The PDK used here is IHP SG13G2 with a modified .lib file: the timing, capacitance and power values were changed, while the .lef, .gds and wire RC files are unchanged. All results below are for the modified .lib, and differ from what the original PDK gives.

<file path="config.mk">
export PLATFORM = ihp-sg13g2
export DESIGN_NAME = cam_capture_ctrl_flat
export DESIGN_NICKNAME = d
export VERILOG_FILES = /design/src/rtl/cam_capture_ctrl_if.sv /design/src/rtl/cam_capture_ctrl.sv /design/src/flat_wrapper.sv
export SDC_FILE = /design/constraint.sdc
export NUM_CORES = 1
export LEC_CHECK = 0
export BUFFER_PORTS_ARGS = -buffer_cell sg13g2_buf_2
export CORE_AREA = 22 22 127 233
export DETAILED_ROUTE_END_ITERATION = 8
export DIE_AREA = 0 0 149 255
export LIB_FILES = /design/modified/sg13g2_stdcell_typ_1p20V_25C.lib
export PLACE_DENSITY = 0.77
export SLEW_MARGIN = 0
export SYNTH_ARGS = -nofsm -noshare
export SYNTH_HDL_FRONTEND = slang
export SYNTH_SLANG_ARGS = --single-unit
</file>
<file path="constraint.sdc">
create_clock -name pclk -period 3.78 [get_ports pclk]
set_clock_uncertainty 0.2 [all_clocks]
set_input_delay 0.189 -clock pclk [delete_from_list [all_inputs] [get_ports pclk]]
set_output_delay 0.189 -clock pclk [all_outputs]
set_load 0.02 [all_outputs]
</file>
<file path="src/rtl/cam_capture_ctrl_if.sv">
// Bundled host control, camera bus and frame-buffer write port of the capture controller.
interface cam_capture_ctrl_if #(
  parameter int ADDR_W = 17,
  parameter int LINE_W = 12,
  parameter int ROW_W  = 10
);
  logic              start, abort, ack;
  logic [LINE_W-1:0] cfg_bytes_per_line;
  logic [ROW_W-1:0]  cfg_lines;
  logic              vsync, href;
  logic [7:0]        din;
  logic [15:0]       pix_data;
  logic              pix_valid;
  logic [ADDR_W-1:0] pix_addr;
  logic              busy, done, err_line, err_frame;
  logic [19:0]       byte_total;

  modport master (
    output start, abort, ack, cfg_bytes_per_line, cfg_lines, vsync, href, din,
    input  pix_data, pix_valid, pix_addr, busy, done, err_line, err_frame, byte_total
  );
  modport slave (
    input  start, abort, ack, cfg_bytes_per_line, cfg_lines, vsync, href, din,
    output pix_data, pix_valid, pix_addr, busy, done, err_line, err_frame, byte_total
  );
endinterface

</file>
<file path="src/rtl/cam_capture_ctrl.sv">
// Camera frame-capture sequencer: arms on start, syncs to a frame boundary, packs
// byte pairs into 16-bit pixels and checks line/frame geometry.
module cam_capture_ctrl #(
  parameter int ADDR_W = 17,
  parameter int LINE_W = 12,
  parameter int ROW_W  = 10
) (
  input logic               pclk,
  input logic               reset,
  cam_capture_ctrl_if.slave bus
);
  typedef enum logic [2:0] {IDLE, WAIT_VS_HI, WAIT_VS_LO, CAPTURE, DONE_S} state_t;
  state_t state, state_nxt;

  logic              vs_q, hr_q, phase;
  logic [7:0]        hold;
  logic [LINE_W-1:0] line_bytes;
  logic [ROW_W-1:0]  line_cnt, line_cnt_inc;
  logic [19:0]       frame_bytes, byte_total;
  logic [15:0]       pix_data;
  logic              pix_valid, err_line, err_frame;
  logic [ADDR_W-1:0] pix_addr;
  logic              vs_rise, vs_fall, arm, in_cap, take, line_close, line_bad;

  assign vs_rise      = bus.vsync & ~vs_q;
  assign vs_fall      = ~bus.vsync & vs_q;
  assign arm          = (state == IDLE) & bus.start & ~bus.abort;
  assign in_cap       = (state == CAPTURE) & ~bus.abort;
  // A line closes on href falling, or when the frame ends with href still high.
  assign line_close   = in_cap & ((hr_q & ~bus.href) | (vs_rise & bus.href));
  assign line_bad     = (line_bytes != bus.cfg_bytes_per_line) | phase | (vs_rise & bus.href);
  assign take         = in_cap & bus.href & ~vs_rise;
  assign line_cnt_inc = (&line_cnt) ? line_cnt : line_cnt + 1'b1;

  always_ff @(posedge pclk or posedge reset) begin
    if (reset) state <= IDLE;
    else       state <= state_nxt;
  end

  always_comb begin
    state_nxt = state;
    if (bus.abort) state_nxt = IDLE;
    else begin
      case (state)
        IDLE:       if (bus.start) state_nxt = WAIT_VS_HI;
        WAIT_VS_HI: if (bus.vsync) state_nxt = WAIT_VS_LO;
        WAIT_VS_LO: if (vs_fall)   state_nxt = CAPTURE;
        CAPTURE:    if (vs_rise)   state_nxt = DONE_S;
        DONE_S:     if (bus.ack)   state_nxt = IDLE;
        default:                   state_nxt = IDLE;
      endcase
    end
  end

  always_ff @(posedge pclk or posedge reset) begin
    if (reset) begin
      vs_q        <= 1'b0;
      hr_q        <= 1'b0;
      phase       <= 1'b0;
      hold        <= '0;
      line_bytes  <= '0;
      line_cnt    <= '0;
      frame_bytes <= '0;
      byte_total  <= 20'hFFFFF;
      pix_data    <= '0;
      pix_valid   <= 1'b0;
      pix_addr    <= '0;
      err_line    <= 1'b0;
      err_frame   <= 1'b0;
    end else begin
      vs_q      <= bus.vsync;
      hr_q      <= bus.href;
      pix_valid <= 1'b0;
      if (pix_valid) pix_addr <= pix_addr + 1'b1;
      if (arm) begin
        phase       <= 1'b0;
        line_bytes  <= '0;
        line_cnt    <= '0;
        frame_bytes <= '0;
        pix_addr    <= '0;
        err_line    <= 1'b0;
        err_frame   <= 1'b0;
      end
      if (take) begin
        frame_bytes <= (&frame_bytes) ? frame_bytes : frame_bytes + 1'b1;
        line_bytes  <= (&line_bytes) ? line_bytes : line_bytes + 1'b1;
        phase       <= ~phase;
        if (!phase) hold <= bus.din;
        else if (line_cnt < bus.cfg_lines) begin
          // Lines past the configured count are measured but not written.
          pix_data  <= {hold, bus.din};
          pix_valid <= 1'b1;
        end
      end
      if (line_close) begin
        if (line_bad) err_line <= 1'b1;
        line_cnt   <= line_cnt_inc;
        line_bytes <= '0;
        phase      <= 1'b0;
      end
      if (in_cap & vs_rise) begin
        if ((line_close ? line_cnt_inc : line_cnt) != bus.cfg_lines) err_frame <= 1'b1;
        byte_total <= frame_bytes;
      end
    end
  end

  assign bus.pix_data   = pix_data;
  assign bus.pix_valid  = pix_valid;
  assign bus.pix_addr   = pix_addr;
  assign bus.busy       = (state != IDLE);
  assign bus.done       = (state == DONE_S);
  assign bus.err_line   = err_line;
  assign bus.err_frame  = err_frame;
  assign bus.byte_total = byte_total;
endmodule

</file>
<file path="src/flat_wrapper.sv">
// flat-port wrapper written by rule: the top's interface ports become plain ports
module cam_capture_ctrl_flat 
#(
  parameter int ADDR_W = 17,
  parameter int LINE_W = 12,
  parameter int ROW_W  = 10
)
  (pclk, reset, bus_start, bus_abort, bus_ack, bus_cfg_bytes_per_line, bus_cfg_lines, bus_vsync, bus_href, bus_din, bus_pix_data, bus_pix_valid, bus_pix_addr, bus_busy, bus_done, bus_err_line, bus_err_frame, bus_byte_total);
  cam_capture_ctrl_if #(.ADDR_W(ADDR_W), .LINE_W(LINE_W), .ROW_W(ROW_W)) bus_i ();
  input logic pclk;
  input logic reset;
  input wire logic [$bits(bus_i.start)-1:0] bus_start;
  input wire logic [$bits(bus_i.abort)-1:0] bus_abort;
  input wire logic [$bits(bus_i.ack)-1:0] bus_ack;
  input wire logic [$bits(bus_i.cfg_bytes_per_line)-1:0] bus_cfg_bytes_per_line;
  input wire logic [$bits(bus_i.cfg_lines)-1:0] bus_cfg_lines;
  input wire logic [$bits(bus_i.vsync)-1:0] bus_vsync;
  input wire logic [$bits(bus_i.href)-1:0] bus_href;
  input wire logic [$bits(bus_i.din)-1:0] bus_din;
  output wire logic [$bits(bus_i.pix_data)-1:0] bus_pix_data;
  output wire logic [$bits(bus_i.pix_valid)-1:0] bus_pix_valid;
  output wire logic [$bits(bus_i.pix_addr)-1:0] bus_pix_addr;
  output wire logic [$bits(bus_i.busy)-1:0] bus_busy;
  output wire logic [$bits(bus_i.done)-1:0] bus_done;
  output wire logic [$bits(bus_i.err_line)-1:0] bus_err_line;
  output wire logic [$bits(bus_i.err_frame)-1:0] bus_err_frame;
  output wire logic [$bits(bus_i.byte_total)-1:0] bus_byte_total;
  assign bus_i.start = bus_start;
  assign bus_i.abort = bus_abort;
  assign bus_i.ack = bus_ack;
  assign bus_i.cfg_bytes_per_line = bus_cfg_bytes_per_line;
  assign bus_i.cfg_lines = bus_cfg_lines;
  assign bus_i.vsync = bus_vsync;
  assign bus_i.href = bus_href;
  assign bus_i.din = bus_din;
  assign bus_pix_data = bus_i.pix_data;
  assign bus_pix_valid = bus_i.pix_valid;
  assign bus_pix_addr = bus_i.pix_addr;
  assign bus_busy = bus_i.busy;
  assign bus_done = bus_i.done;
  assign bus_err_line = bus_i.err_line;
  assign bus_err_frame = bus_i.err_frame;
  assign bus_byte_total = bus_i.byte_total;
  cam_capture_ctrl #(.ADDR_W(ADDR_W), .LINE_W(LINE_W), .ROW_W(ROW_W)) u_core (.pclk(pclk), .reset(reset), .bus(bus_i));
endmodule
</file>
<file path="ihp-sg13g2_excerpts/config.mk">
# Excerpt of ihp-sg13g2/config.mk
# A value set with ?= is a default, which the design's own settings replace.
export DONT_USE_CELLS += \
sg13g2_lgcp_1 \
sg13g2_sighold \
sg13g2_slgcp_1 \
sg13g2_dfrbp_2
export CORE_MARGIN ?= 17.5
export PLACE_DENSITY ?= 0.65
export MIN_ROUTING_LAYER    ?= Metal2
export MAX_ROUTING_LAYER    ?= Metal5
</file>
<file path="ihp-sg13g2_excerpts/tech.lef">
# Excerpt of ihp-sg13g2/lef/sg13g2_tech.lef
LAYER Metal1
  TYPE ROUTING ;
  DIRECTION HORIZONTAL ;
  PITCH 0.42 ;
  WIDTH 0.16 ;
END Metal1
LAYER Metal2
  TYPE ROUTING ;
  DIRECTION VERTICAL ;
  PITCH 0.48 ;
  WIDTH 0.20 ;
END Metal2
LAYER Metal3
  TYPE ROUTING ;
  DIRECTION HORIZONTAL ;
  PITCH 0.42 ;
  WIDTH 0.20 ;
END Metal3
LAYER Metal4
  TYPE ROUTING ;
  DIRECTION VERTICAL ;
  PITCH 0.48 ;
  WIDTH 0.20 ;
END Metal4
LAYER Metal5
  TYPE ROUTING ;
  DIRECTION HORIZONTAL ;
  PITCH 0.42 ;
  WIDTH 0.20 ;
END Metal5
# Excerpt of ihp-sg13g2/lef/sg13g2_stdcell.lef
SITE CoreSite
  CLASS CORE ;
  SIZE 0.48 BY 3.78 ;
END CoreSite
</file>
<file path="ihp-sg13g2_excerpts/setRC.tcl">
# Excerpt of ihp-sg13g2/setRC.tcl
# kohm/um and pF/um, for estimates until the routed wires are extracted.
set_layer_rc -layer Metal2 -resistance 2.53519E-03 -capacitance 1.69121E-04
set_layer_rc -layer Metal3 -resistance 1.54329E-03 -capacitance 1.82832E-04
set_layer_rc -layer Metal4 -resistance 6.31424E-04 -capacitance 1.66454E-04
set_layer_rc -layer Metal5 -resistance 6.84051E-04 -capacitance 8.57431E-05
set_wire_rc -signal -resistance 2.07259E-03 -capacitance 1.73072E-04
set_wire_rc -clock -resistance 2.48603E-03 -capacitance 1.44812E-04
</file>
<file path="ihp-sg13g2_excerpts/modified/cells.lib">
/* modified .lib (not the original values) */
/* An excerpt, not the whole library; the values are the modified ones that the flow read. It holds,
   for a selection of cell families, the type with the most total area after synthesis (run 1). Some
   cells of the worst setup path after layout (run 1) are included. Delay tables are given for some
   arcs of that path, cut to the rows and columns near its slews and loads. Where several tables fit
   an arc's edges, the slowest sets its delay; tables that set no delay on this path are left out.
   The other tables are samples, cut to their first index points. Everything else is left out. */
/* /design/modified/sg13g2_stdcell_typ_1p20V_25C.lib (modified) */
library (sg13g2_stdcell_typ_1p20V_25C) {
  delay_model : table_lookup;
  capacitive_load_unit (1,pf);
  leakage_power_unit : "1pW";
  time_unit : "1ns";
  voltage_unit : "1V";
  nom_voltage : 1.2;
  power_lut_template (POWER_7x7ds1) {
    variable_1 : input_transition_time;
    variable_2 : total_output_net_capacitance;
  }
  lu_table_template (TIMING_DELAY_7x7ds1) {
    variable_1 : input_net_transition;
    variable_2 : total_output_net_capacitance;
  }
  power_lut_template (passive_POWER_7x1ds1) {
    variable_1 : input_transition_time;
  }
  cell (sg13g2_a21oi_1) {
    area : 9.072;
    cell_leakage_power : 120.201;
    pin (Y) {
      direction : "output";
      function : "!((A1*A2)+B1)";
      max_capacitance : 0.3;
    }
    pin (A1) {
      direction : "input";
      capacitance : 0.00247141;
    }
    pin (A2) {
      direction : "input";
      capacitance : 0.00250058;
    }
    pin (B1) {
      direction : "input";
      capacitance : 0.0023602;
    }
  }
  cell (sg13g2_a22oi_1) {
    area : 10.8486;
    pin (Y) {
      direction : "output";
      function : "!((A1*A2)+(B1*B2))";
      max_capacitance : 0.3;
      timing () {
        related_pin : "B2";
        timing_sense : negative_unate;
        timing_type : combinational;
        when : "(A1 * !A2)";
        cell_fall (TIMING_DELAY_7x7ds1) {
          index_1 ("0.0186, 0.0966");
          index_2 ("0.001, 0.0234, 0.039");
          values ( \
            "0.0335646, 0.124653, 0.186761", \
            "0.0580548, 0.165306, 0.228086" \
          );
        }
      }
    }
    pin (A1) {
      direction : "input";
      capacitance : 0.00254496;
    }
    pin (A2) {
      direction : "input";
      capacitance : 0.00253847;
    }
    pin (B1) {
      direction : "input";
      capacitance : 0.00249105;
    }
    pin (B2) {
      direction : "input";
      capacitance : 0.00247262;
    }
  }
  cell (sg13g2_and4_1) {
    area : 14.5152;
    cell_leakage_power : 209.634;
    pin (X) {
      direction : "output";
      function : "(A*B*C*D)";
      max_capacitance : 0.3;
      timing () {
        related_pin : "D";
        timing_sense : positive_unate;
        timing_type : combinational;
        cell_rise (TIMING_DELAY_7x7ds1) {
          index_1 ("0.0186, 0.0966, 0.174, 0.3294");
          index_2 ("0.001, 0.0234");
          values ( \
            "0.131289, 0.209164", \
            "0.157562, 0.235797", \
            "0.176858, 0.256077", \
            "0.206525, 0.288291" \
          );
        }
      }
    }
    pin (A) {
      direction : "input";
      capacitance : 0.00246456;
    }
    pin (B) {
      direction : "input";
      capacitance : 0.00259562;
    }
    pin (C) {
      direction : "input";
      capacitance : 0.00259084;
    }
    pin (D) {
      direction : "input";
      capacitance : 0.00259912;
    }
  }
  cell (sg13g2_buf_1) {
    area : 7.2576;
    cell_leakage_power : 123.555;
    pin (X) {
      direction : "output";
      function : "A";
      max_capacitance : 0.3;
      timing () {
        related_pin : "A";
        timing_sense : positive_unate;
        timing_type : combinational;
        cell_rise (TIMING_DELAY_7x7ds1) {
          index_1 ("0.0186, 0.0966");
          index_2 ("0.0234, 0.039");
          values ( \
            "0.12454, 0.171602", \
            "0.161166, 0.208305" \
          );
        }
      }
    }
    pin (A) {
      direction : "input";
      capacitance : 0.00251236;
    }
  }
  cell (sg13g2_dfrbpq_1) {
    area : 48.9888;
    cell_leakage_power : 786.195;
    pin (Q) {
      direction : "output";
      function : "IQ";
      max_capacitance : 0.3;
      timing () {
        related_pin : "CLK";
        timing_sense : non_unate;
        timing_type : rising_edge;
        cell_rise (TIMING_DELAY_7x7ds1) {
          index_1 ("0.0186, 0.0966, 0.174");
          index_2 ("0.001, 0.0234, 0.039");
          values ( \
            "0.19539, 0.276945, 0.33109", \
            "0.242354, 0.324627, 0.378918", \
            "0.27444, 0.356563, 0.410839" \
          );
        }
      }
    }
    pin (CLK) {
      direction : "input";
      capacitance : 0.00312974;
      internal_power () {
        rise_power (passive_POWER_7x1ds1) {
          index_1 ("0.0186, 0.0966");
          values ( \
            "0.00718042, 0.00692933" \
          );
        }
      }
    }
    pin (D) {
      direction : "input";
      capacitance : 0.00160417;
    }
    pin (RESET_B) {
      direction : "input";
      capacitance : 0.00574793;
    }
    ff (IQ,IQN) {
      clear : "RESET_B'";
      clocked_on : "CLK";
      next_state : "D";
    }
  }
  cell (sg13g2_inv_1) {
    area : 5.4432;
    cell_leakage_power : 56.7029;
    pin (Y) {
      direction : "output";
      function : "!(A)";
      max_capacitance : 0.3;
      timing () {
        related_pin : "A";
        timing_sense : negative_unate;
        timing_type : combinational;
        cell_rise (TIMING_DELAY_7x7ds1) {
          index_1 ("0.0186, 0.0966, 0.174");
          index_2 ("0.001, 0.0234, 0.039");
          values ( \
            "0.0226212, 0.0933866, 0.140951", \
            "0.0438167, 0.140117, 0.189576", \
            "0.0544052, 0.177133, 0.232361" \
          );
        }
      }
    }
    pin (A) {
      direction : "input";
      capacitance : 0.00341227;
    }
  }
  cell (sg13g2_mux2_1) {
    area : 18.144;
    cell_leakage_power : 273.436;
    pin (X) {
      direction : "output";
      function : "(!S*A0)+(S*A1)";
      max_capacitance : 0.3;
      timing () {
        related_pin : "A0";
        timing_sense : positive_unate;
        timing_type : combinational;
        cell_rise (TIMING_DELAY_7x7ds1) {
          index_1 ("0.0186, 0.0966");
          index_2 ("0.001, 0.0234");
          values ( \
            "0.0715415, 0.135491", \
            "0.103701, 0.167952" \
          );
        }
      }
      internal_power () {
        related_pin : "S";
        rise_power (POWER_7x7ds1) {
          index_1 ("0.0186, 0.0966");
          index_2 ("0.001, 0.0234, 0.039");
          values ( \
            "0.00735218, 0.00766047, 0.00768274", \
            "0.0072782, 0.00757085, 0.00761816" \
          );
        }
      }
    }
    pin (A0) {
      direction : "input";
      capacitance : 0.00322544;
    }
    pin (A1) {
      direction : "input";
      capacitance : 0.00334615;
    }
    pin (S) {
      direction : "input";
      capacitance : 0.00585836;
    }
  }
  cell (sg13g2_nand2_1) {
    area : 7.2576;
    cell_leakage_power : 97.4947;
    pin (Y) {
      direction : "output";
      function : "!(A*B)";
      max_capacitance : 0.3;
    }
    pin (A) {
      direction : "input";
      capacitance : 0.00274163;
    }
    pin (B) {
      direction : "input";
      capacitance : 0.00282921;
    }
  }
  cell (sg13g2_nand3_1) {
    area : 9.072;
    pin (Y) {
      direction : "output";
      function : "!(A*B*C)";
      max_capacitance : 0.3;
      timing () {
        related_pin : "C";
        timing_sense : negative_unate;
        timing_type : combinational;
        cell_rise (TIMING_DELAY_7x7ds1) {
          index_1 ("0.0186, 0.0966, 0.174");
          index_2 ("0.039, 0.0648, 0.108");
          values ( \
            "0.213345, 0.323803, 0.506003", \
            "0.281589, 0.391475, 0.574572", \
            "0.342729, 0.456004, 0.639538" \
          );
        }
      }
    }
    pin (A) {
      direction : "input";
      capacitance : 0.00273578;
    }
    pin (B) {
      direction : "input";
      capacitance : 0.00285902;
    }
    pin (C) {
      direction : "input";
      capacitance : 0.00283021;
    }
  }
  cell (sg13g2_nor2_1) {
    area : 7.2576;
    cell_leakage_power : 127.702;
    pin (Y) {
      direction : "output";
      function : "!(A+B)";
      max_capacitance : 0.3;
      timing () {
        related_pin : "A";
        timing_sense : negative_unate;
        timing_type : combinational;
        cell_rise (TIMING_DELAY_7x7ds1) {
          index_1 ("0.0186, 0.0966");
          index_2 ("0.001, 0.0234, 0.039");
          values ( \
            "0.0390115, 0.160813, 0.244307", \
            "0.0610179, 0.189757, 0.273533" \
          );
        }
      }
    }
    pin (A) {
      direction : "input";
      capacitance : 0.00337515;
    }
    pin (B) {
      direction : "input";
      capacitance : 0.00324016;
    }
  }
  cell (sg13g2_o21ai_1) {
    area : 9.072;
    cell_leakage_power : 207.69;
    pin (Y) {
      direction : "output";
      function : "!((A1+A2)*B1)";
      max_capacitance : 0.3;
      timing () {
        related_pin : "A1";
        timing_sense : negative_unate;
        timing_type : combinational;
        cell_rise (TIMING_DELAY_7x7ds1) {
          index_1 ("0.0186, 0.0966");
          index_2 ("0.001, 0.0234, 0.039");
          values ( \
            "0.113631, 0.380166, 0.562673", \
            "0.162092, 0.435254, 0.618242" \
          );
        }
      }
      internal_power () {
        related_pin : "B1";
        rise_power (POWER_7x7ds1) {
          index_1 ("0.0186, 0.0966, 0.174");
          index_2 ("0.001, 0.0234, 0.039");
          values ( \
            "0.0019678, 0.00256453, 0.00255567", \
            "0.00178959, 0.00229028, 0.00233556", \
            "0.00196188, 0.0021222, 0.00228064" \
          );
        }
      }
    }
    pin (A1) {
      direction : "input";
      capacitance : 0.00323669;
    }
    pin (A2) {
      direction : "input";
      capacitance : 0.00320698;
    }
    pin (B1) {
      direction : "input";
      capacitance : 0.00308124;
    }
  }
  cell (sg13g2_or2_1) {
    area : 9.072;
    cell_leakage_power : 152.81;
    pin (X) {
      direction : "output";
      function : "(A+B)";
      max_capacitance : 0.3;
    }
    pin (A) {
      direction : "input";
      capacitance : 0.00202437;
    }
    pin (B) {
      direction : "input";
      capacitance : 0.00188364;
    }
  }
  cell (sg13g2_or4_1) {
    area : 14.5152;
    pin (X) {
      direction : "output";
      function : "(A+B+C+D)";
      max_capacitance : 0.3;
      timing () {
        related_pin : "B";
        timing_sense : positive_unate;
        timing_type : combinational;
        cell_fall (TIMING_DELAY_7x7ds1) {
          index_1 ("0.3294, 0.6408");
          index_2 ("0.001, 0.0234, 0.039");
          values ( \
            "0.397916, 0.537509, 0.602653", \
            "0.46546, 0.614036, 0.680908" \
          );
        }
      }
    }
    pin (A) {
      direction : "input";
      capacitance : 0.00212204;
    }
    pin (B) {
      direction : "input";
      capacitance : 0.00204766;
    }
    pin (C) {
      direction : "input";
      capacitance : 0.0020208;
    }
    pin (D) {
      direction : "input";
      capacitance : 0.00195348;
    }
  }
  cell (sg13g2_xor2_1) {
    area : 14.5152;
    cell_leakage_power : 227.325;
    pin (X) {
      direction : "output";
      function : "(A^B)";
      max_capacitance : 0.3;
      timing () {
        related_pin : "A";
        timing_sense : non_unate;
        timing_type : combinational;
        cell_rise (TIMING_DELAY_7x7ds1) {
          index_1 ("0.0186, 0.0966, 0.174");
          index_2 ("0.001, 0.0234, 0.039");
          values ( \
            "0.0634243, 0.20592, 0.303516", \
            "0.0943268, 0.241668, 0.339581", \
            "0.113238, 0.27176, 0.370493" \
          );
        }
      }
    }
    pin (A) {
      direction : "input";
      capacitance : 0.00666451;
    }
    pin (B) {
      direction : "input";
      capacitance : 0.00595731;
    }
  }
}
</file>
The following results are with the modified .lib, not the original.
---- Use of the excerpt's cells after synthesis (run 1) ----
cells by type
  library cell      number  area of all instances (µm²)
  dfrbpq_1          112     5486.7
  o21ai_1           73      662.3
  mux2_1            28      508.0
  nor2_1            58      420.9
  nand2_1           52      377.4
  xor2_1            22      319.3
  a21oi_1           26      235.9
  inv_1             41      223.2
  nand3_1           22      199.6
  and4_1            13      188.7
  buf_1             21      152.4
  a22oi_1           8       86.8
  or2_1             3       27.2
  or4_1             1       14.5
  other types (20)  152     1760.0
  all cells         632     10662.9

---- Slew, load and delay along the final worst setup path (run 1) ----
With extracted wires. A load is pins plus wire; the timer also models wire resistance, so a delay can differ from the table's value at that load.
start of the path
  path kind ............................... register -> register
  launch clock arrival .................... 0.3345 ns
arcs
  library cell  timing arc  transitions   wire delay to the input (ns)  input slew (ns)  output load (pF)  arc delay (ns)  output arrival (ns)
  dfrbpq_1      CLK to Q    rise to rise  0.0000                        0.0334           0.0165            0.2607          0.5952
  buf_1         A to X      rise to rise  0.0002                        0.0937           0.0305            0.1812          0.7766
  nand4_1       B to Y      rise to fall  0.0001                        0.1406           0.0249            0.4748          1.2515
  or4_1         B to X      fall to fall  0.0005                        0.4559           0.0124            0.4984          1.7503
  nand3_1       C to Y      fall to rise  0.0002                        0.1186           0.0412            0.3077          2.0581
  nand2_1       A to Y      rise to fall  0.0011                        0.3065           0.0034            0.1511          2.2103
  a221oi_1      B2 to Y     fall to rise  0.0000                        0.1181           0.0075            0.1946          2.4049
  and4_1        D to X      rise to rise  0.0001                        0.1567           0.0035            0.1815          2.5865
  a22oi_1       B2 to Y     rise to fall  0.0000                        0.0409           0.0036            0.0516          2.6381
at the end point
  data arrival time ....................... 2.6382 ns
  data required time ...................... 3.7555 ns
  slack ................................... 1.1174 ns

The following results are with the modified .lib, not the original.
==> results.json, run 1 <==
{
  "yosysSeqAreaShare_pct": 51.46,
  "initial_core_util_pct": 49.02,
  "final_cell_area_sq_mm": 0.01228,
  "crit_arrival_ps": 2640,
  "hold_ws_ps": 30.45,
  "leakagePower_nw": 769.0,
  "rsz0062_at_grt": "no",
  "violations": "max-fanout violations",
  "avgSynthCellArea_sq_um": 16.87,
  "clk_latency_ps": 340,
  "vias": 4912,
  "drv_fanout": 1,
  "tns_ps": 0,
  "synth_cell_types": 34,
  "place_hpwl_microns": 16240,
  "grt_pass1_wl_microns": 32360,
  "ir_drop_v": 0.004857,
  "cts_buffer_depth": 2,
  "routed_wl_microns": 20820,
  "cts_setup_buffers": 0,
  "yosys_warnings": 1,
  "syn_nets": 669,
  "finalSetupViolations": 0,
  "ant_nets": 0,
  "setup_ws_ps": 1117,
  "grt_remaining_overflow": 0,
  "final_cell_mix": "dfrbpq_1, buf_2, o21ai_1",
  "synth_top_area_share_pct": 51.46,
  "vias_per_cell": 6.515,
  "powerDensity_mw_per_mm2": 218.7,
  "hold_violations": 0,
  "gp_congestion": 0.5730,
  "crit_path_max_fanout": 8,
  "wire_per_inst_microns": 27.61,
  "path_class": "reg -> reg",
  "finalMaxSlewViolations": 0,
  "core_sq_mm": 0.02175,
  "firstDrtPassIters": 4,
  "clock_sinks": 112,
  "ys_ff_latch": 112,
  "h-tree-depth": 4,
  "critPathLaunchType": "flop",
  "die_width_microns": 149,
  "postCtsResizedCells": 0,
  "n_antenna_cell": 0,
  "first_iter_violations": 357,
  "die_h_microns": 255,
  "num_tap_cells": 0,
  "layout_commonest_cell": "dfrbpq_1",
  "layout_min_cycle_time_ps": 2663,
  "tightest_slew_ps": 537.9,
  "rrSetupSlack_ps": 1120,
  "nets": 793,
  "cts_buffers": 17,
  "status": "finished with violations",
  "grt_pass1_vias": 4913,
  "cp-end-kind": "flop",
  "dpl_worst_slack_ps": 1201,
  "io_buffers": 94,
  "antenna_found_initial": 0,
  "final_util_pct": 56.46,
  "drc": 0,
  "io_pins": 95,
  "grt_use_total_pct": 7.552,
  "synth_area_leader_cell": "dfrbpq_1",
  "maxCapViolCount": 0,
  "synth_area_leaders": "dfrbpq_1, o21ai_1, mux2_1",
  "syn2layout_area_growth_pct": 15.19,
  "synth-main-ff-cell": "dfrbpq_1",
  "critPathRequiredTime_ps": 3760,
  "syn_inst": 632,
  "cts_tree": "done",
  "slew-limit-headroom_pct": 78.55,
  "clock.fmax_mhz": 375.6,
  "clockRootBuffer": "buf_8",
  "syn-cell-area_sq_mm": 0.01066,
  "min_period_over_period_pct": 70.44,
  "num_rows": 55,
  "layout-drive-gt1-share_pct": 15.65,
  "clk_pin_slew_worst_paths_ps": 30,
  "die_area_sq_mm": 0.03800,
  "grt_max_degree": 17,
  "min_path_type": "in -> reg",
  "nFillCells": 1178,
  "dpl_cell_area_sq_mm": 0.01137
}
[synthesized netlist by cell type, types with 2 or more instances]
| cell | count |
|---|---|
| nand3_1 | 22 |
| a22oi_1 | 8 |
| nor4_1 | 10 |
| nand2_1 | 52 |
| inv_1 | 41 |
| a221oi_1 | 6 |
| buf_2 | 14 |
| mux2_1 | 28 |
| nand3b_1 | 8 |
| a21o_1 | 12 |
| and3_1 | 4 |
| or2_1 | 3 |
| xnor2_1 | 14 |
| and4_1 | 13 |
| a21oi_2 | 2 |
| nor3_1 | 12 |
| nor2_1 | 58 |
| nand4_1 | 15 |
| buf_8 | 5 |
| and2_1 | 17 |
| a21oi_1 | 26 |
| dfrbpq_1 | 112 |
| o21ai_1 | 73 |
| nor2b_1 | 11 |
| nand2b_1 | 15 |
| buf_1 | 21 |
| nand2_2 | 2 |
| xor2_1 | 22 |
[cell families after synthesis]
logic type	after synthesis	share of synthesized area [%]
DFF	112	51.46
xor gates and xnor gates	36	4.901
AOI/OAI and AO/OA	127	11.76
buffers and inverters	83	6.381
and+or+nand+nor	246	20.74
muxes	28	4.764
[final cells by class]
type                            count  area [sq um]  area share (%)
Sequential cell                   112          5487           44.67
Multi-Input combinational cell    437          4496           36.60
Inverter                           41         223.2           1.817
Timing Repair Buffer              147          1328           10.81
Clock buffer                       17         749.3           6.100
[state kept, by name (all words and copies together), names as in the netlist, 3 cells and up]
register,cells
u_core.state,3
u_core.line_cnt,10
u_core.frame_bytes,20
u_core.bus.byte_total,20
u_core.bus.pix_addr,17
u_core.bus.pix_data,16
u_core.line_bytes,12
u_core.hold,8
[power breakdown]
| part | switching (mW) | total, mW | internal [mW] |
|---|---|---|---|
| combinational | 0.276 | 0.448 | 0.173 |
| clock | 0.347 | 0.960 | 0.612 |
| sequential | 0.0776 | 1.28 | 1.20 |
[metal layers]
metal | share of wire, % | GRT usage (%) | routed length, microns
Metal2 | 51 | 20.03 | 10670
Metal3 | 42 | 10.70 | 8728
Metal4 | 6.5 | 0.5773 | 1343
Metal5 | 0.36 | 0 | 75
[what timing repair did]
action	CTS	global route
hold buffers	10	0
setup endpoints to repair	0	0
endpoints found under the hold margin	18	0
[final timing paths]
path                                                startpoint                                    to  cells past startpoint
worst max-delay path            u_core.line_cnt[1]$_DFFE_PP0P_        u_core.bus.err_frame$_DFF_PP0_                      8
worst min-delay path                                 bus_abort           u_core.state[0]$_DFFE_PP0P_                      4
worst max register to register  u_core.line_cnt[1]$_DFFE_PP0P_        u_core.bus.err_frame$_DFF_PP0_                      8
worst min register to register      u_core.hold[5]$_DFFE_PP0P_   u_core.bus.pix_data[13]$_DFFE_PP0P_                      1
max in group asynchronous                                reset  u_core.bus.byte_total[7]$_DFFE_PP1P_                      6
min in group asynchronous                                reset      u_core.line_bytes[4]$_DFFE_PP0P_                      2
[stage by stage]
step	std cells	total power, mW
final	754	2.686
after global routing	754	2.813
after CTS	754	2.717
after detailed placement	727	1.740
after global placement	727	1.723
after floorplan	632	1.575
[critical path, stage by stage, from the launching register on]
cell and delay [ps]:
dfrbpq_1 260, buf_1 180, nand4_1 470, or4_1 500, nand3_1 310, nand2_1 150
a221oi_1 190, and4_1 180, a22oi_1 50
(Power assumes the default switching activity.)
==> inputs of run 2 (changes only) <==
clock period = 2.7 ns   (was 3.78 ns; I/O delays follow)
The following results are with the modified .lib, not the original.
==> run 2 against run 1 <==
Against the previous run: first-iteration DRC count decreased by 5.9%; sequential share of layout area shrank 0.28 points; combinational power rose by 41%; the run still ends with max-fanout violations unresolved.
==> results.json, run 2 (synthesis results as in run 1) <==
{
  "cts_tree": "done",
  "cts_buffers": 17,
  "nFillCells": 1177,
  "slew-limit-headroom_pct": 77.79,
  "crit_arrival_ps": 2530,
  "syn2layout_area_growth_pct": 15.93,
  "num_rows": 55,
  "firstDrtPassIters": 4,
  "hold_violations": 0,
  "cts_setup_buffers": 0,
  "pwr-share-comb_pct": 16.7,
  "critical_path.startpoint": "u_core.line_cnt[1]$_DFFE_PP0P_",
  "grt_max_degree": 17,
  "vias": 4929,
  "postCtsResizedCells": 0,
  "min_path_type": "in -> reg",
  "grt_use_total_pct": 7.788,
  "tns_ps": 0,
  "top_regs": "u_core.bus.byte_total: 20 flops, u_core.frame_bytes: 20 flops, u_core.bus.pix_addr: 17 flops",
  "cp-end-kind": "flop",
  "routed_wl_microns": 21130,
  "tightest_slew_ps": 556.8,
  "gp_congestion": 0.5920,
  "grt_pass1_vias": 5025,
  "drc": 0,
  "num_tap_cells": 0,
  "critPathRequiredTime_ps": 2680,
  "rsz0062_at_grt": "no",
  "power_frac_seq_pct": 47.4,
  "vias_per_cell": 6.494,
  "clock_sinks": 112,
  "path_class": "reg -> reg",
  "nets": 798,
  "cts_buffer_depth": 2,
  "die_h_microns": 255,
  "min_period_over_period_pct": 94.39,
  "die_width_microns": 149,
  "ant_nets": 0,
  "leakagePower_nw": 767.1,
  "critPathLaunchType": "flop",
  "reg2reg_from": "u_core.line_cnt[1]$_DFFE_PP0P_",
  "clock.fmax_mhz": 392.4,
  "dr_wl_metal3_microns": 8697,
  "r2r_cells": 8,
  "power.switching_mw": 0.9944,
  "first_iter_violations": 336,
  "drv_fanout": 1,
  "violations": "max-fanout violations",
  "multi_input_area_sq_mm": 0.004496,
  "status": "finished with violations",
  "finalSetupViolations": 0,
  "hp-start": "bus_cfg_lines[3]",
  "crit_end": "u_core.bus.err_frame$_DFF_PP0_",
  "worstReg2RegEnd": "u_core.bus.err_frame$_DFF_PP0_",
  "clk_pin_slew_worst_paths_ps": 40,
  "final_cell_mix": "dfrbpq_1, buf_2, o21ai_1",
  "h-tree-depth": 4,
  "io_buffers": 94,
  "wire_per_inst_microns": 27.83,
  "wirelength_metal2_microns": 11220,
  "clockRootBuffer": "buf_8",
  "place_hpwl_microns": 16550,
  "io_pins": 95,
  "layout_commonest_cell": "dfrbpq_1",
  "initial_core_util_pct": 49.02,
  "clockPowerShare_pct": 35.8,
  "grt_pass1_wl_microns": 33420,
  "n_antenna_cell": 0,
  "swShare_pct": 26.31,
  "maxCapViolCount": 0,
  "core_sq_mm": 0.02175,
  "clk_latency_ps": 350,
  "finalMaxSlewViolations": 0,
  "crit_path_max_fanout": 8,
  "layout-drive-gt1-share_pct": 15.94,
  "seq_area_sq_mm": 0.005487,
  "intPower_mw": 2.784,
  "wl_metal4_microns": 1186,
  "powerDensity_mw_per_mm2": 305.7,
  "antenna_found_initial": 0,
  "ir_drop_v": 0.006927,
  "rrSetupSlack_ps": 150,
  "layout_min_cycle_time_ps": 2548,
  "topRoutingLayerUsed": "Metal5",
  "die_area_sq_mm": 0.03800,
  "grt_remaining_overflow": 0,
  "final_util_pct": 56.82
}
-- run 2: stage by stage --
stage	std cells	worst slack (ps)	instance area (sq um)	power (mW)	hold slack (ps)
3_3_place_gp	728	348.1	11380	2.412	73.84
6_report	759	151.5	12360	3.779	11.96
3_5_place_dp	728	274.1	11380	2.436	76.26
5_1_grt	759	80.84	12360	3.949	31.69
4_1_cts	759	234.5	12360	3.813	7.898
2_1_floorplan	632	630.2	10670	2.199	-24.71
-- run 2: timing repair --
action,CTS,global route
hold buffers,14,0
endpoints found under the hold margin,26,0
endpoints found under the setup margin,0,0
-- run 2: per-layer routing --
metal,global-route usage [%],up-vias
Metal5,0,-
Metal4,0.7457,2
Metal3,10.88,176
Metal2,20.69,2239
Metal1,-,2512
-- run 2: worst min-delay path by stage --
stage	to	slack (ps)	depth (start not counted)
finish	u_core.bus.err_frame$_DFF_PP0_	10	4
global route	u_core.bus.err_frame$_DFF_PP0_	30	4
CTS	u_core.bus.err_frame$_DFF_PP0_	8	4
detailed placement	u_core.hr_q$_DFF_PP0_	80	1
global placement	u_core.hr_q$_DFF_PP0_	70	1
floorplan	u_core.hr_q$_DFF_PP0_	-20	0
-- run 2: power by group through the flow --
stage                     clock network (mW)  logic [mW]  registers (mW)
after floorplan                            0       0.425            1.77
after global placement                     0       0.614            1.80
after detailed placement                   0       0.628            1.81
after CTS                               1.37       0.645            1.79
after global routing                    1.43       0.703            1.81
final                                   1.35       0.633            1.79
-- run 2: layout make-up --
cell class / count / area share, %
clock buffer: 17 / 6.062
timing repair buffer: 152 / 11.36
multi-input combinational: 437 / 36.37
inverter: 41 / 1.820
sequential: 112 / 44.39
-- run 2: critical path, cell delays in order, from the launching register on --
cell      delay (ps)
dfrbpq_1         280
buf_1            170
nand4_1          390
or4_1            490
nand3_1          300
nand2_1          150
a221oi_1         160
and4_1           180
a22oi_1           60
==> inputs of run 3 (changes only) <==
==> constraint.sdc (replaced) <==
create_clock -name pclk -period 2.7 [get_ports pclk]
set_clock_uncertainty 0.2 [all_clocks]
set_input_delay 0.54 -clock pclk [delete_from_list [all_inputs] [get_ports pclk]]
set_output_delay 0.54 -clock pclk [all_outputs]
set_load 0.02 [all_outputs]
The following results are with the modified .lib, not the original.
==> run 3 against run 2 <==
Against the previous run: the flow still finishes with violations (max-fanout violations); worst setup slack better by 160 ps; largest cell class unchanged; die area did not move; total power shrank 0.34%; critical path depth unchanged; combinational power decreased by 0.9%; non-clock buffer count down 5.
==> results.json, run 3 (synthesis results as in run 1) <==
{
  "status": "finished with violations",
  "clk_latency_ps": 340,
  "hold_violations": 0,
  "clock_sinks": 112,
  "power_frac_seq_pct": 47.7,
  "top_regs": "u_core.bus.byte_total: 20 flops, u_core.frame_bytes: 20 flops, u_core.bus.pix_addr: 17 flops",
  "power.switching_mw": 0.9908,
  "cts_setup_buffers": 0,
  "grt_remaining_overflow": 0,
  "io_pins": 95,
  "drv_fanout": 1,
  "critPathRequiredTime_ps": 2640,
  "instances_no_fill": 754,
  "num_tap_cells": 0,
  "postCtsResizedCells": 0,
  "finalMaxSlewViolations": 0,
  "die_h_microns": 255,
  "first_iter_violations": 301,
  "io_buffers": 94,
  "antenna_found_initial": 0,
  "clk_pin_slew_worst_paths_ps": 30,
  "drc": 0,
  "metal3_usage_pct": 10.67,
  "setup_ws_ps": 314.4,
  "layout_min_cycle_time_ps": 2386,
  "n_antenna_cell": 0,
  "grt_util_metal2_pct": 20.38,
  "dpl_worst_slack_ps": 184.2,
  "die_area_sq_mm": 0.03800,
  "clock.fmax_mhz": 419.2,
  "cts_tree": "done",
  "path_cells": "and4_1, and4_1, and2_2, nand4_1, a21oi_2, buf_1, o21ai_1, o21ai_1",
  "violations": "max-fanout violations",
  "grt_busiest_layer": "Metal2",
  "cts_buffers": 17,
  "tightest_slew_ps": 394.8,
  "nFillCells": 1196,
  "intPower_mw": 2.775,
  "finalSetupViolations": 0,
  "pwr-share-comb_pct": 16.7,
  "grt_max_degree": 17,
  "min_path_type": "in -> reg",
  "die_width_microns": 149,
  "core_sq_mm": 0.02175,
  "grt_pass1_wl_microns": 32460,
  "powerDensity_mw_per_mm2": 308.1,
  "wire_per_inst_microns": 27.82,
  "crit_path_max_fanout": 7,
  "nets": 793,
  "layout-drive-gt1-share_pct": 16.58,
  "tns_ps": 0,
  "cp-end-kind": "flop",
  "hold_ws_ps": 129.7,
  "crit_path_max_incr_delay_ps": 320,
  "num_rows": 55,
  "ir_drop_v": 0.005673,
  "vias_per_cell": 6.438,
  "ant_nets": 0,
  "path_class": "reg -> reg",
  "place_inst": 737,
  "grt_pass1_vias": 4915,
  "maxCapViolCount": 0,
  "initial_core_util_pct": 49.02,
  "layout_commonest_cell": "dfrbpq_1",
  "slowest_stage": "dfrbpq_1",
  "h-tree-depth": 4,
  "place_hpwl_microns": 16600,
  "cts_buffer_depth": 2,
  "crit_arrival_ps": 2330,
  "rsz0062_at_grt": "no",
  "routed_wl_microns": 20980,
  "grt_use_total_pct": 7.597,
  "swShare_pct": 26.31,
  "clockPowerShare_pct": 35.7,
  "grt_use_metal4_pct": 0.4691,
  "final_cell_mix": "dfrbpq_1, buf_2, o21ai_1",
  "firstDrtPassIters": 4,
  "clockRootBuffer": "buf_8",
  "vias": 4854,
  "min_period_over_period_pct": 88.36,
  "finalPower_mw": 3.766,
  "leakagePower_nw": 767.9,
  "syn2layout_area_growth_pct": 14.65,
  "ctsHoldBuffers": 0,
  "slew-limit-headroom_pct": 84.25,
  "critPathLaunchType": "flop",
  "gp_congestion": 0.5566
}
-- run 3: through the flow --
stage | util (%) | cell area [sq um]
3_3_place_gp | 52.75 | 11480
3_5_place_dp | 52.75 | 11480
5_1_grt | 56.20 | 12230
6_report | 56.20 | 12230
4_1_cts | 56.20 | 12230
2_1_floorplan | - | 10670
-- run 3: per-layer routing --
| layer | share of wire, % | routed length (microns) | vias up |
|---|---|---|---|
| Metal5 | 0.18 | 37 | - |
| Metal3 | 42 | 8762 | 146 |
| Metal4 | 5.0 | 1044 | 4 |
| Metal1 | - | - | 2497 |
| Metal2 | 53 | 11130 | 2207 |
-- run 3: area by class of cell --
cell class | count | area [sq um] | share of cell area (%)
Inverter | 41 | 225.0 | 1.840
Multi-Input combinational cell | 437 | 4496 | 36.78
Clock buffer | 17 | 749.3 | 6.129
Sequential cell | 112 | 5487 | 44.88
Timing Repair Buffer | 147 | 1268 | 10.37
-- run 3: worst paths after layout --
check                                                   start                             endpoint  slack (ps)  depth (start not counted)
setup / recovery            u_core.frame_bytes[1]$_DFFE_PP0P_   u_core.frame_bytes[12]$_DFFE_PP0P_         310                          8
hold / removal                                      bus_vsync                u_core.vs_q$_DFF_PP0_         130                          1
setup reg to reg            u_core.frame_bytes[1]$_DFFE_PP0P_   u_core.frame_bytes[12]$_DFFE_PP0P_         310                          8
hold reg to reg            u_core.bus.pix_data[8]$_DFFE_PP0P_   u_core.bus.pix_data[8]$_DFFE_PP0P_         160                          1
max in group asynchronous                               reset    u_core.frame_bytes[2]$_DFFE_PP0P_        1220                          5
min in group asynchronous                               reset  u_core.bus.pix_data[12]$_DFFE_PP0P_         340                          2
-- run 3: worst max-delay path: cells and delay by family, from the launching register on --
| kind | cells | cell delay, ps |
|---|---|---|
| simple gates | 4 | 960 |
| compound gates | 3 | 520 |
| flops | 1 | 320 |
| buf+inv | 1 | 200 |
-- run 3: power by group through the flow --
stage                     registers, mW  clock network (mW)  logic, mW
after floorplan                    1.77                   0      0.425
after global placement             1.80                   0      0.616
after detailed placement           1.81                   0      0.636
after CTS                          1.80                1.36      0.639
after global routing               1.82                1.41      0.694
final                              1.80                1.34      0.627
